**src/rtl/bt_vga_screen_if.sv**
```systemverilog
// bt_vga_screen_if: serial input line plus VGA and receive-status outputs of bt_vga_screen.
// master = the screen block (drives video/status), slave = whoever observes it.
interface bt_vga_screen_if #(
  parameter int COLOR_W = 4
);
  logic               get_bluetooth;
  logic               x_valid;
  logic               y_valid;
  logic [COLOR_W-1:0] red_out;
  logic [COLOR_W-1:0] green_out;
  logic [COLOR_W-1:0] blue_out;
  logic [7:0]         bt;
  logic               rx_valid;
  logic               rx_err;
  logic               frame_start;

  modport master (
    input  get_bluetooth,
    output x_valid, y_valid, red_out, green_out, blue_out,
    output bt, rx_valid, rx_err, frame_start
  );

  modport slave (
    output get_bluetooth,
    input  x_valid, y_valid, red_out, green_out, blue_out,
    input  bt, rx_valid, rx_err, frame_start
  );
endinterface

```
**src/rtl/bt_vga_screen.sv**
```systemverilog
// bt_vga_screen: UART command receiver feeding a parametrised VGA timing and
// test-pattern generator. A received byte becomes the pending command and is
// only made active at the frame wrap, so a frame is never drawn half-and-half.
// Optional build macro BT_RX_PARITY_EN: adds an even-parity bit after the data
// bits (8E1); a parity mismatch discards the byte and pulses rx_err.
module bt_vga_screen #(
  parameter int CLKS_PER_BIT = 10417,
  parameter int PIX_DIV      = 4,
  parameter int H_ACTIVE     = 640,
  parameter int H_FP         = 16,
  parameter int H_SYNC       = 96,
  parameter int H_BP         = 48,
  parameter int V_ACTIVE     = 480,
  parameter int V_FP         = 10,
  parameter int V_SYNC       = 2,
  parameter int V_BP         = 33,
  parameter int SYNC_POL     = 0,
  parameter int COLOR_W      = 4,
  parameter int CHECK_LOG2   = 5
) (
  input  logic            clk,
  input  logic            rst_n,
  bt_vga_screen_if.master vga
);

  localparam int H_TOTAL = H_ACTIVE + H_FP + H_SYNC + H_BP;
  localparam int V_TOTAL = V_ACTIVE + V_FP + V_SYNC + V_BP;
  // counters are wide enough to hold the total and the checkerboard select bit
  localparam int HW = ($clog2(H_TOTAL) > CHECK_LOG2) ? $clog2(H_TOTAL) : CHECK_LOG2 + 1;
  localparam int VW = ($clog2(V_TOTAL) > CHECK_LOG2) ? $clog2(V_TOTAL) : CHECK_LOG2 + 1;
  localparam int CW = $clog2(CLKS_PER_BIT);
  localparam int DW = (PIX_DIV > 1) ? $clog2(PIX_DIV) : 1;
  localparam int H_BAR = (H_ACTIVE >= 8) ? H_ACTIVE / 8 : 1;
  localparam int V_BAR = (V_ACTIVE >= 8) ? V_ACTIVE / 8 : 1;
  localparam logic SYNC_ON = (SYNC_POL != 0) ? 1'b1 : 1'b0;
  localparam logic [CW-1:0] HALF_M1 = CW'(CLKS_PER_BIT / 2 - 1);
  localparam logic [CW-1:0] BIT_M1  = CW'(CLKS_PER_BIT - 1);
  localparam logic [DW-1:0] DIV_M1  = DW'(PIX_DIV - 1);

`ifdef BT_RX_PARITY_EN
  typedef enum logic [2:0] {
    S_IDLE = 3'd0, S_START = 3'd1, S_DATA = 3'd2, S_PARITY = 3'd3, S_STOP = 3'd4
  } rx_state_t;

  // even parity: data bits plus parity bit must XOR to zero
  function automatic logic even_parity_ok(input logic [7:0] d, input logic p);
    return ~(^{d, p});
  endfunction
`else
  typedef enum logic [2:0] {
    S_IDLE = 3'd0, S_START = 3'd1, S_DATA = 3'd2, S_STOP = 3'd4
  } rx_state_t;
`endif

  rx_state_t state_r, state_nx;
  logic          rx_meta_r, rx_sync_r, rx_prev_r;
  logic [CW-1:0] clk_cnt_r, clk_cnt_nx;
  logic [2:0]    bit_cnt_r, bit_cnt_nx;
  logic [7:0]    shift_r, shift_nx;
  logic          byte_ok_s, byte_bad_s, stop_ok_s;
  logic [7:0]    bt_r;
  logic          rx_valid_r, rx_err_r;
`ifdef BT_RX_PARITY_EN
  logic          par_bad_r, par_bad_nx;
`endif

  logic [DW-1:0] div_cnt_r;
  logic          pix_ce_s;
  logic [HW-1:0] h_cnt_r, h_bar_s;
  logic [VW-1:0] v_cnt_r, v_bar_s;
  logic          h_last_s, v_last_s, frame_wrap_s;
  logic [4:0]    pend_r, cmd_r;
  logic          pend_flag_r;
  logic          frame_start_r;

  logic [2:0]    h_idx_s, v_idx_s, col_s;
  logic          active_s, hsync_s, vsync_s;
  logic          x_valid_r, y_valid_r;
  logic [COLOR_W-1:0] red_r, green_r, blue_r;

  // two-flop synchroniser on the serial line plus a delayed copy for edge detection
  always_ff @(posedge clk or negedge rst_n) begin
    if (!rst_n) begin
      rx_meta_r <= 1'b1;
      rx_sync_r <= 1'b1;
      rx_prev_r <= 1'b1;
    end else begin
      rx_meta_r <= vga.get_bluetooth;
      rx_sync_r <= rx_meta_r;
      rx_prev_r <= rx_sync_r;
    end
  end

`ifdef BT_RX_PARITY_EN
  assign stop_ok_s = rx_sync_r & ~par_bad_r;
`else
  assign stop_ok_s = rx_sync_r;
`endif

  // receiver next-state: bit timing, data shifting and frame accept/reject decision
  always_comb begin
    state_nx   = state_r;
    clk_cnt_nx = clk_cnt_r + CW'(1);
    bit_cnt_nx = bit_cnt_r;
    shift_nx   = shift_r;
    byte_ok_s  = 1'b0;
    byte_bad_s = 1'b0;
`ifdef BT_RX_PARITY_EN
    par_bad_nx = par_bad_r;
`endif
    case (state_r)
      S_IDLE: begin
        clk_cnt_nx = {CW{1'b0}};
        bit_cnt_nx = 3'd0;
        if (rx_prev_r && !rx_sync_r) begin
          state_nx = S_START;
        end else begin
          state_nx = S_IDLE;
        end
      end
      S_START: begin
        if (clk_cnt_r == HALF_M1) begin
          clk_cnt_nx = {CW{1'b0}};
          // line back high at mid start bit: treat as a glitch, silently
          if (rx_sync_r) begin
            state_nx = S_IDLE;
          end else begin
            state_nx = S_DATA;
          end
        end else begin
          state_nx = S_START;
        end
      end
      S_DATA: begin
        if (clk_cnt_r == BIT_M1) begin
          clk_cnt_nx = {CW{1'b0}};
          shift_nx   = {rx_sync_r, shift_r[7:1]};
          bit_cnt_nx = bit_cnt_r + 3'd1;
          if (bit_cnt_r == 3'd7) begin
`ifdef BT_RX_PARITY_EN
            state_nx = S_PARITY;
`else
            state_nx = S_STOP;
`endif
          end else begin
            state_nx = S_DATA;
          end
        end else begin
          state_nx = S_DATA;
        end
      end
`ifdef BT_RX_PARITY_EN
      S_PARITY: begin
        if (clk_cnt_r == BIT_M1) begin
          clk_cnt_nx = {CW{1'b0}};
          par_bad_nx = ~even_parity_ok(shift_r, rx_sync_r);
          state_nx   = S_STOP;
        end else begin
          state_nx = S_PARITY;
        end
      end
`endif
      S_STOP: begin
        if (clk_cnt_r == BIT_M1) begin
          clk_cnt_nx = {CW{1'b0}};
          state_nx   = S_IDLE;
          if (stop_ok_s) begin
            byte_ok_s = 1'b1;
          end else begin
            byte_bad_s = 1'b1;
          end
        end else begin
          state_nx = S_STOP;
        end
      end
      default: begin
        state_nx   = S_IDLE;
        clk_cnt_nx = {CW{1'b0}};
        bit_cnt_nx = 3'd0;
      end
    endcase
  end

  // receiver state registers
  always_ff @(posedge clk or negedge rst_n) begin
    if (!rst_n) begin
      state_r   <= S_IDLE;
      clk_cnt_r <= {CW{1'b0}};
      bit_cnt_r <= 3'd0;
      shift_r   <= 8'h00;
`ifdef BT_RX_PARITY_EN
      par_bad_r <= 1'b0;
`endif
    end else begin
      state_r   <= state_nx;
      clk_cnt_r <= clk_cnt_nx;
      bit_cnt_r <= bit_cnt_nx;
      shift_r   <= shift_nx;
`ifdef BT_RX_PARITY_EN
      par_bad_r <= par_bad_nx;
`endif
    end
  end

  // received-byte output and one-clock status pulses
  always_ff @(posedge clk or negedge rst_n) begin
    if (!rst_n) begin
      bt_r       <= 8'h00;
      rx_valid_r <= 1'b0;
      rx_err_r   <= 1'b0;
    end else begin
      rx_valid_r <= byte_ok_s;
      rx_err_r   <= byte_bad_s;
      if (byte_ok_s) begin
        bt_r <= shift_r;
      end
    end
  end

  assign pix_ce_s     = (div_cnt_r == DIV_M1);
  assign h_last_s     = (h_cnt_r == HW'(H_TOTAL - 1));
  assign v_last_s     = (v_cnt_r == VW'(V_TOTAL - 1));
  assign frame_wrap_s = pix_ce_s & h_last_s & v_last_s;

  // pixel clock-enable divider
  always_ff @(posedge clk or negedge rst_n) begin
    if (!rst_n) begin
      div_cnt_r <= {DW{1'b0}};
    end else if (pix_ce_s) begin
      div_cnt_r <= {DW{1'b0}};
    end else begin
      div_cnt_r <= div_cnt_r + DW'(1);
    end
  end

  // horizontal / vertical raster counters
  always_ff @(posedge clk or negedge rst_n) begin
    if (!rst_n) begin
      h_cnt_r <= {HW{1'b0}};
      v_cnt_r <= {VW{1'b0}};
    end else if (pix_ce_s) begin
      if (h_last_s) begin
        h_cnt_r <= {HW{1'b0}};
        if (v_last_s) begin
          v_cnt_r <= {VW{1'b0}};
        end else begin
          v_cnt_r <= v_cnt_r + VW'(1);
        end
      end else begin
        h_cnt_r <= h_cnt_r + HW'(1);
      end
    end
  end

  // pending/active command: a byte landing on the wrap clock waits for the next frame
  always_ff @(posedge clk or negedge rst_n) begin
    if (!rst_n) begin
      pend_r        <= 5'd0;
      pend_flag_r   <= 1'b0;
      cmd_r         <= 5'd0;
      frame_start_r <= 1'b0;
    end else begin
      frame_start_r <= frame_wrap_s;
      if (frame_wrap_s && pend_flag_r) begin
        cmd_r <= pend_r;
      end
      if (byte_ok_s) begin
        pend_r      <= shift_r[4:0];
        pend_flag_r <= 1'b1;
      end else if (frame_wrap_s) begin
        pend_flag_r <= 1'b0;
      end
    end
  end

  // pattern colour and sync decode for the current counter position
  always_comb begin
    h_bar_s  = h_cnt_r / HW'(H_BAR);
    v_bar_s  = v_cnt_r / VW'(V_BAR);
    h_idx_s  = 3'd7;
    v_idx_s  = 3'd7;
    col_s    = 3'b000;
    if (h_bar_s > HW'(7)) begin
      h_idx_s = 3'd7;
    end else begin
      h_idx_s = h_bar_s[2:0];
    end
    if (v_bar_s > VW'(7)) begin
      v_idx_s = 3'd7;
    end else begin
      v_idx_s = v_bar_s[2:0];
    end
    case (cmd_r[1:0])
      2'd0: col_s = cmd_r[4:2];
      2'd1: col_s = h_idx_s;
      2'd2: col_s = v_idx_s;
      2'd3: begin
        if (h_cnt_r[CHECK_LOG2] ^ v_cnt_r[CHECK_LOG2]) begin
          col_s = cmd_r[4:2];
        end else begin
          col_s = 3'b000;
        end
      end
      default: col_s = 3'b000;
    endcase
    active_s = (h_cnt_r < HW'(H_ACTIVE)) && (v_cnt_r < VW'(V_ACTIVE));
    hsync_s  = (h_cnt_r >= HW'(H_ACTIVE + H_FP)) && (h_cnt_r < HW'(H_ACTIVE + H_FP + H_SYNC));
    vsync_s  = (v_cnt_r >= VW'(V_ACTIVE + V_FP)) && (v_cnt_r < VW'(V_ACTIVE + V_FP + V_SYNC));
  end

  // video outputs registered together so sync and colour stay aligned
  always_ff @(posedge clk or negedge rst_n) begin
    if (!rst_n) begin
      x_valid_r <= ~SYNC_ON;
      y_valid_r <= ~SYNC_ON;
      red_r     <= {COLOR_W{1'b0}};
      green_r   <= {COLOR_W{1'b0}};
      blue_r    <= {COLOR_W{1'b0}};
    end else if (pix_ce_s) begin
      x_valid_r <= hsync_s ? SYNC_ON : ~SYNC_ON;
      y_valid_r <= vsync_s ? SYNC_ON : ~SYNC_ON;
      red_r     <= (active_s && col_s[2]) ? {COLOR_W{1'b1}} : {COLOR_W{1'b0}};
      green_r   <= (active_s && col_s[1]) ? {COLOR_W{1'b1}} : {COLOR_W{1'b0}};
      blue_r    <= (active_s && col_s[0]) ? {COLOR_W{1'b1}} : {COLOR_W{1'b0}};
    end
  end

  assign vga.x_valid     = x_valid_r;
  assign vga.y_valid     = y_valid_r;
  assign vga.red_out     = red_r;
  assign vga.green_out   = green_r;
  assign vga.blue_out    = blue_r;
  assign vga.bt          = bt_r;
  assign vga.rx_valid    = rx_valid_r;
  assign vga.rx_err      = rx_err_r;
  assign vga.frame_start = frame_start_r;

endmodule

```
**src/flat_wrapper.sv**
```systemverilog
// flat-port wrapper written by rule: the top's interface ports become plain ports
module bt_vga_screen_flat 
#(
  parameter int CLKS_PER_BIT = 10417,
  parameter int PIX_DIV      = 4,
  parameter int H_ACTIVE     = 640,
  parameter int H_FP         = 16,
  parameter int H_SYNC       = 96,
  parameter int H_BP         = 48,
  parameter int V_ACTIVE     = 480,
  parameter int V_FP         = 10,
  parameter int V_SYNC       = 2,
  parameter int V_BP         = 33,
  parameter int SYNC_POL     = 0,
  parameter int COLOR_W      = 4,
  parameter int CHECK_LOG2   = 5
)
  (clk, rst_n, vga_get_bluetooth, vga_x_valid, vga_y_valid, vga_red_out, vga_green_out, vga_blue_out, vga_bt, vga_rx_valid, vga_rx_err, vga_frame_start);
  bt_vga_screen_if #(.COLOR_W(COLOR_W)) vga_i ();
  input  logic clk;
  input  logic rst_n;
  input wire logic [$bits(vga_i.get_bluetooth)-1:0] vga_get_bluetooth;
  output wire logic [$bits(vga_i.x_valid)-1:0] vga_x_valid;
  output wire logic [$bits(vga_i.y_valid)-1:0] vga_y_valid;
  output wire logic [$bits(vga_i.red_out)-1:0] vga_red_out;
  output wire logic [$bits(vga_i.green_out)-1:0] vga_green_out;
  output wire logic [$bits(vga_i.blue_out)-1:0] vga_blue_out;
  output wire logic [$bits(vga_i.bt)-1:0] vga_bt;
  output wire logic [$bits(vga_i.rx_valid)-1:0] vga_rx_valid;
  output wire logic [$bits(vga_i.rx_err)-1:0] vga_rx_err;
  output wire logic [$bits(vga_i.frame_start)-1:0] vga_frame_start;
  assign vga_i.get_bluetooth = vga_get_bluetooth;
  assign vga_x_valid = vga_i.x_valid;
  assign vga_y_valid = vga_i.y_valid;
  assign vga_red_out = vga_i.red_out;
  assign vga_green_out = vga_i.green_out;
  assign vga_blue_out = vga_i.blue_out;
  assign vga_bt = vga_i.bt;
  assign vga_rx_valid = vga_i.rx_valid;
  assign vga_rx_err = vga_i.rx_err;
  assign vga_frame_start = vga_i.frame_start;
  bt_vga_screen #(.CLKS_PER_BIT(CLKS_PER_BIT), .PIX_DIV(PIX_DIV), .H_ACTIVE(H_ACTIVE), .H_FP(H_FP), .H_SYNC(H_SYNC), .H_BP(H_BP), .V_ACTIVE(V_ACTIVE), .V_FP(V_FP), .V_SYNC(V_SYNC), .V_BP(V_BP), .SYNC_POL(SYNC_POL), .COLOR_W(COLOR_W), .CHECK_LOG2(CHECK_LOG2)) u_core (.clk(clk), .rst_n(rst_n), .vga(vga_i));
endmodule
```
**config.mk**
```make
export PLATFORM = asap7
export DESIGN_NAME = bt_vga_screen_flat
export DESIGN_NICKNAME = d
export VERILOG_FILES = /design/src/rtl/bt_vga_screen_if.sv /design/src/rtl/bt_vga_screen.sv /design/src/flat_wrapper.sv
export SDC_FILE = /design/constraint.sdc
export NUM_CORES = 1
export LEC_CHECK = 0
export BUFFER_PORTS_ARGS = -buffer_cell BUFx2_ASAP7_75t_R
export CAP_MARGIN = 0
export CORE_ASPECT_RATIO = 0.9
export CORE_MARGIN = 1
export CORE_UTILIZATION = 55
export CORNER = BC
export CTS_CLUSTER_SIZE = 8
export DETAILED_ROUTE_END_ITERATION = 6
export PLACE_DENSITY = 0.78
export SLEW_MARGIN = 20
export SYNTH_ARGS = -nofsm -noshare
export SYNTH_HDL_FRONTEND = slang
export SYNTH_SLANG_ARGS = --single-unit
```
**constraint.sdc**
```tcl
# times in ps, capacitances in fF
create_clock -name clk -period 240 [get_ports clk]
set_input_delay 36 -clock clk [delete_from_list [all_inputs] [get_ports clk]]
set_output_delay 36 -clock clk [all_outputs]
set_load 0.5 [all_outputs]
```
* Yosys cells after proc, flatten, opt, wreduce, memory -nomap -nowiden
Index checks and enable logic that the tools add are counted.
Cells by class: add/subtract/negate cells 5, div/mod/pow operators 2, $lt $le $gt $ge 8, eq/ne operators 13, mux-type cells 32, bitwise logic cells 4, reductions and logical operators 17
Operators by type and width (number):
- $mux W14 | 2
- $pmux W14 S2 | 1
- $pmux W3 S4 | 2
- $mux W3 | 7
- $add A10 B1 Y10 const B | 2
- $eq A10 B10 Y1 const B | 2
- $gt A10 B3 Y1 const B | 2
- $lt A10 B10 Y1 const B | 2
- $lt A10 B9 Y1 const B | 2
- $mux W10 | 2
- $add A14 B1 Y14 const B | 1
- $eq A14 B13 Y1 const B | 1
- $eq A14 B14 Y1 const B | 1
- $mux W4 | 3
- $mux W1 | 11
- $div A10 B6 Y10 const B | 1
- $div A10 B7 Y10 const B | 1
- $ge A10 B10 Y1 const B | 1
- $ge A10 B9 Y1 const B | 1
- $logic_and A1 B1 Y1 | 8
- $eq A2 B2 Y1 const B | 3
- $eq A3 B3 Y1 const B | 2
- $mux W2 | 3
- $pmux W3 S2 | 1
- other kinds (15) | 19
Storage, ports and cells: register bits 89, input port bits 3

* Logic depth before layout (Yosys ltp)
depth after elaboration 6, gate-level depth with buffers 8, gate-level depth less buffers 6

* Worst setup path before layout
OpenSTA, ideal clock, no wires.
path kind reg-to-reg, from register u_core.div_cnt_r[0], to register u_core.v_cnt_r[8], library setup time 14.7 ps, data arrival time 238.2 ps, slack -12.9 ps, stages on the path, launching flop included 7, clock period less this slack 252.9 ps, cell sequence DFFASRHQNx1 -> OR5x1 -> OR3x2 -> OR2x2 -> OR4x1 -> OR4x1 -> XOR2x2
On the way: longest elaborated chain between the ends 2
Ends and longest elaborated chain:
- start: declaration | line bt_vga_screen.sv:67 | logic [DW-1:0] div_cnt_r;
- start signal: assignment | line bt_vga_screen.sv:228 | div_cnt_r <= {DW{1'b0}};
- start signal: assignment | line bt_vga_screen.sv:230 | div_cnt_r <= {DW{1'b0}};
- start signal: assignment | line bt_vga_screen.sv:232 | div_cnt_r <= div_cnt_r + DW'(1);
- $eq A2 B2 Y1 | line bt_vga_screen.sv:220 | assign pix_ce_s = (div_cnt_r == DIV_M1);
- $reduce_and A2 Y1 (no source line)
- end signal: assignment | line bt_vga_screen.sv:240 | v_cnt_r <= {VW{1'b0}};
- end signal: assignment | line bt_vga_screen.sv:245 | v_cnt_r <= {VW{1'b0}};
- end signal: assignment | line bt_vga_screen.sv:247 | v_cnt_r <= v_cnt_r + VW'(1);
- end: declaration | line bt_vga_screen.sv:70 | logic [VW-1:0] v_cnt_r, v_bar_s;
No other way between the ends. A chain may end at the register's enable or synchronous reset.

* Final worst setup path
from register u_core.h_cnt_r[2], to register u_core.v_cnt_r[8]
On the way: longest elaborated chain between the ends 2
Ends and longest elaborated chain:
- start: declaration | line bt_vga_screen.sv:69 | logic [HW-1:0] h_cnt_r, h_bar_s;
- start signal: assignment | line bt_vga_screen.sv:239 | h_cnt_r <= {HW{1'b0}};
- start signal: assignment | line bt_vga_screen.sv:243 | h_cnt_r <= {HW{1'b0}};
- start signal: assignment | line bt_vga_screen.sv:250 | h_cnt_r <= h_cnt_r + HW'(1);
- $eq A10 B10 Y1 | line bt_vga_screen.sv:221 | assign h_last_s = (h_cnt_r == HW'(H_TOTAL - 1));
- $reduce_and A2 Y1 (no source line)
No other way between the ends.

==> results.ini <==
[floorplan]
number_of_i_o_pins = 28
row_count = 36
die_width_um = 13.0
total_core_area_um2 = 107
dieHeight_um = 11.9
start_util = 0.564
die-area_um2 = 155

[routing]
route.vias.total = 4073
postRouteAntennaNets = 0
routed_via_density = 6.70
detail_route.first_pass.iterations = 4
wl_per_cell_um = 1.63
m4RoutedLength_um = 91
drt-m2-wl_um = 373
drt_drc_violations_left = 0
m3WireLength_um = 507
iteration_0_drc_markers = 127
wirelength_um = 991

[logic_synthesis]
synth_top_cell_by_area = DFFASRHQNx1_ASAP7_75t_R
ys.flop_type = DFFASRHQNx1_ASAP7_75t_R
ys_async_sr_fraction = 1.00
netlist_instances = 413
synthTopCellsByArea = DFFASRHQNx1_ASAP7_75t_R, AND3x1_ASAP7_75t_R, NAND2x1_ASAP7_75t_R
synth_top_cell_area_share = 0.473
seq_area_frac_synth = 0.473
post_synth.cell_area_avg_um2 = 0.146
synthesis.yosys.warnings = 1
synth_xor_xnor_area_share = 0.0509
synth_comb_area_leader = simple AND/OR/NAND/NOR gates
synth_compound_gate_area_share = 0.148
most_frequent_cell_after_synthesis = DFFASRHQNx1_ASAP7_75t_R
synth_simple_gate_area_share = 0.248
post_synth_instance_area_um2 = 60.1
number_of_different_library_cells_in_the_post_synthesis_netlist = 33
number_of_synthesized_register_bits = 75
synth.top_cells.by_count = DFFASRHQNx1_ASAP7_75t_R, INVx1_ASAP7_75t_R, AND3x1_ASAP7_75t_R, BUFx2_ASAP7_75t_R, NAND2x1_ASAP7_75t_R
synth_fa_ha_area_frac = 0.00655

[timing]
finalWorstPathRequiredPeriod_ps = 236
relSlewSlack = 0.774
maxClockFrequency_mhz = 4240
final_critical_path_setup_slack_ps = 3.95
worstMarginPinSlew_ps = 72.3
finClkSkew_ps = 3.90
timing.final.crit_share = 0.984
final_hold_slack_ps = 6.45
timing.final.max_slew_violations = 0
grt_setup_unrepaired = no
hold_viol_final = 0
setup_viol = 0

[worst_setup_path]
critical_path_depth = 6
worstSetupPathType = register to register
rr_endpoint = u_core.v_cnt_r[8]
rr_worst_depth = 6
reg2reg_setup_slack_ps = 4
timing.critical_path.from = u_core.h_cnt_r[2]
reg2reg_from = u_core.h_cnt_r[2]
timing.critical_path.to = u_core.v_cnt_r[8]
timing.critical_path.slowest_stage_cell = DFFASRHQNx1_ASAP7_75t_R
crit_path_max_incr_delay_ps = 46
critical_path_arrival_ps = 270
worstPathCellList = OR5x1, OR3x2, OR2x6, OR4x1, OR4x1, XOR2x2
worstPathMaxFanout = 6
cp.buffers_inverters = 0
critPathCaptureType = register
critical_path.most_common_cell = OR4x1_ASAP7_75t_R
worst_setup_path_start_kind = register
critical_path_required_ps = 274
crit_family = simple AND/OR/NAND/NOR gates

[global_route]
grt_util_overall = 0.0820
grt_pass1_wl_um = 1670
first_global_vias = 3621
grt_max_degree = 30
grt-ovfl-total = 0

[clock_network]
cts_buffer_depth = 2
total_number_of_clock_tree_sinks = 75
clkLatencyLatePin_ps = 48
htree_num_levels = 3
cts_made_buffers = 9
clock_tree_from_tritoncts = built
cts.root.buffer_cell = BUFx4_ASAP7_75t_R
worst_setup_hold_path_clk_slew_ps = 20

[power_and_ir_drop]
design_power_total_mw = 0.795
pwr_density_cell_nw_per_um2 = 11200
largest_voltage_drop_on_the_vdd_net_uv = 5390
cell_leakage_power_nw = 37.9

[placed_design]
place.gp.congestion = 0.543
dp_worst_setup_slack_ps = 8.81
dpl.hpwl_um = 738
place_area_um2 = 68.3
portBuffers = 27

[hold_path]
holdCritPathClass = primary input to asynchronous set/reset pin

[status]
outcome = finished, final reports clean

[finish]
n_antenna_cell = 0
finalInstanceArea_um2 = 70.7
design.final.nets = 534
area.growth.synth_to_final_pct = 17.7
final_layout_size_suffix_gt1_frac = 0.304

[flow_run]
maxCapViolations = 0

## kinds of logic (layout without fill, tap and decap cells)
kind of cell / count (synthesis) / after routing
AND/OR/NAND/NOR: 158 / 158
flip-flops: 75 / 75
XOR/XNOR: 19 / 19
AO/OA/AOI/OAI: 78 / 78
adder cells (fa/ha/maj): 3 / 3
other: 1 / 75
buffers and inverters: 79 / 128
## power by group
group / total [mW] / switching, mW / internal, mW
sequential: 0.324 / 0.0164 / 0.307
clock: 0.336 / 0.196 / 0.140
combinational: 0.135 / 0.0718 / 0.0635
## worst min-delay path by stage
| stage | startpoint | to | slack (ps) | cells past startpoint |
|---|---|---|---|---|
| floorplan | rst_n | u_core.rx_meta_r | 10 | 0 |
| global placement | u_core.rx_meta_r | u_core.rx_sync_r | 31 | 1 |
| detailed placement | u_core.rx_meta_r | u_core.rx_sync_r | 32 | 1 |
| CTS | vga_get_bluetooth | u_core.rx_meta_r | 7 | 3 |
| global route | rst_n | u_core.vga.red_out[2] | 7 | 2 |
| finish | rst_n | u_core.vga.red_out[2] | 6 | 2 |
## registers in the layout, summed over array words and instances, names as in the netlist, 2 cells and up
register,flops
u_core.cmd_r,5
u_core.div_cnt_r,2
u_core.clk_cnt_r,14
u_core.h_cnt_r,10
u_core.state_r,3
u_core.v_cnt_r,10
u_core.shift_r,8
u_core.bit_cnt_r,3
u_core.vga.bt,8
## placed cells by master (no fill, tap or decap), types with 2 or more instances in the layout
| cell type | count |
|---|---|
| AND2x2_ASAP7_75t_R | 18 |
| AND3x1_ASAP7_75t_R | 33 |
| AND4x1_ASAP7_75t_R | 8 |
| AO21x1_ASAP7_75t_R | 15 |
| AO221x1_ASAP7_75t_R | 3 |
| AO22x1_ASAP7_75t_R | 3 |
| AO32x1_ASAP7_75t_R | 2 |
| AOI21x1_ASAP7_75t_R | 12 |
| BUFx2_ASAP7_75t_R | 30 |
| BUFx3_ASAP7_75t_R | 33 |
| BUFx4_ASAP7_75t_R | 9 |
| CKINVDCx6p67_ASAP7_75t_R | 2 |
| DFFASRHQNx1_ASAP7_75t_R | 75 |
| INVx1_ASAP7_75t_R | 48 |
| INVx4_ASAP7_75t_R | 2 |
| INVx5_ASAP7_75t_R | 2 |
| MAJx2_ASAP7_75t_R | 3 |
| NAND2x1_ASAP7_75t_R | 27 |
| NAND3x1_ASAP7_75t_R | 4 |
| NOR2x1_ASAP7_75t_R | 5 |
| NOR3x1_ASAP7_75t_R | 2 |
| OA211x2_ASAP7_75t_R | 6 |
| OA21x2_ASAP7_75t_R | 20 |
| OA222x2_ASAP7_75t_R | 2 |
| OAI21x1_ASAP7_75t_R | 9 |
| OAI22x1_ASAP7_75t_R | 4 |
| OR2x2_ASAP7_75t_R | 13 |
| OR3x1_ASAP7_75t_R | 20 |
| OR4x1_ASAP7_75t_R | 17 |
| OR5x1_ASAP7_75t_R | 8 |
| TIEHIx1_ASAP7_75t_R | 75 |
| XNOR2x2_ASAP7_75t_R | 6 |
| XOR2x2_ASAP7_75t_R | 12 |
## per-stage QoR
| stage | instances | util | TNS (ps) |
|---|---|---|---|
| detailed placement | 589 | 0.641 | 0 |
| global route | 608 | 0.664 | 0 |
| floorplan | 487 | - | -11.7 |
| finish | 608 | 0.664 | 0 |
| global placement | 589 | 0.641 | 0 |
| CTS | 608 | 0.664 | 0 |
## layout make-up
cell class | count | area (um2)
Tap cell | 72 | 2.10
Clock buffer | 10 | 1.15
Clock inverter | 6 | 1.08
Multi-Input combinational cell | 258 | 27.4
Inverter | 48 | 2.10
Timing Repair Buffer | 64 | 5.22
Fill cell | 495 | 35.8
Tie cell | 75 | 3.28
Sequential cell | 75 | 28.4
## per-layer routing
metal / part of all wire / up-vias / global-route usage
M7: 0 / - / 0
M6: 0 / 0 / 0
M5: 0.018 / 0 / 0.0186
M4: 0.092 / 22 / 0.0230
M3: 0.51 / 240 / 0.164
M2: 0.38 / 2240 / 0.197
M1: - / 1571 / -
## worst reg2reg max path, stage delays in order (launching register included)
cell	delay, ps
DFFASRHQNx1_ASAP7_75t_R	46
OR5x1_ASAP7_75t_R	41
OR3x2_ASAP7_75t_R	32
OR2x6_ASAP7_75t_R	23
OR4x1_ASAP7_75t_R	31
OR4x1_ASAP7_75t_R	26
XOR2x2_ASAP7_75t_R	24
## what timing repair did
| action | 4_1_cts | 5_1_grt |
|---|---|---|
| hold buffers | 3 | 0 |
| gates resized for setup | 0 | 0 |
| endpoints found under the hold margin | 14 | 0 |
| setup buffers | 0 | 0 |
Power figures use the tool's default switching activity.
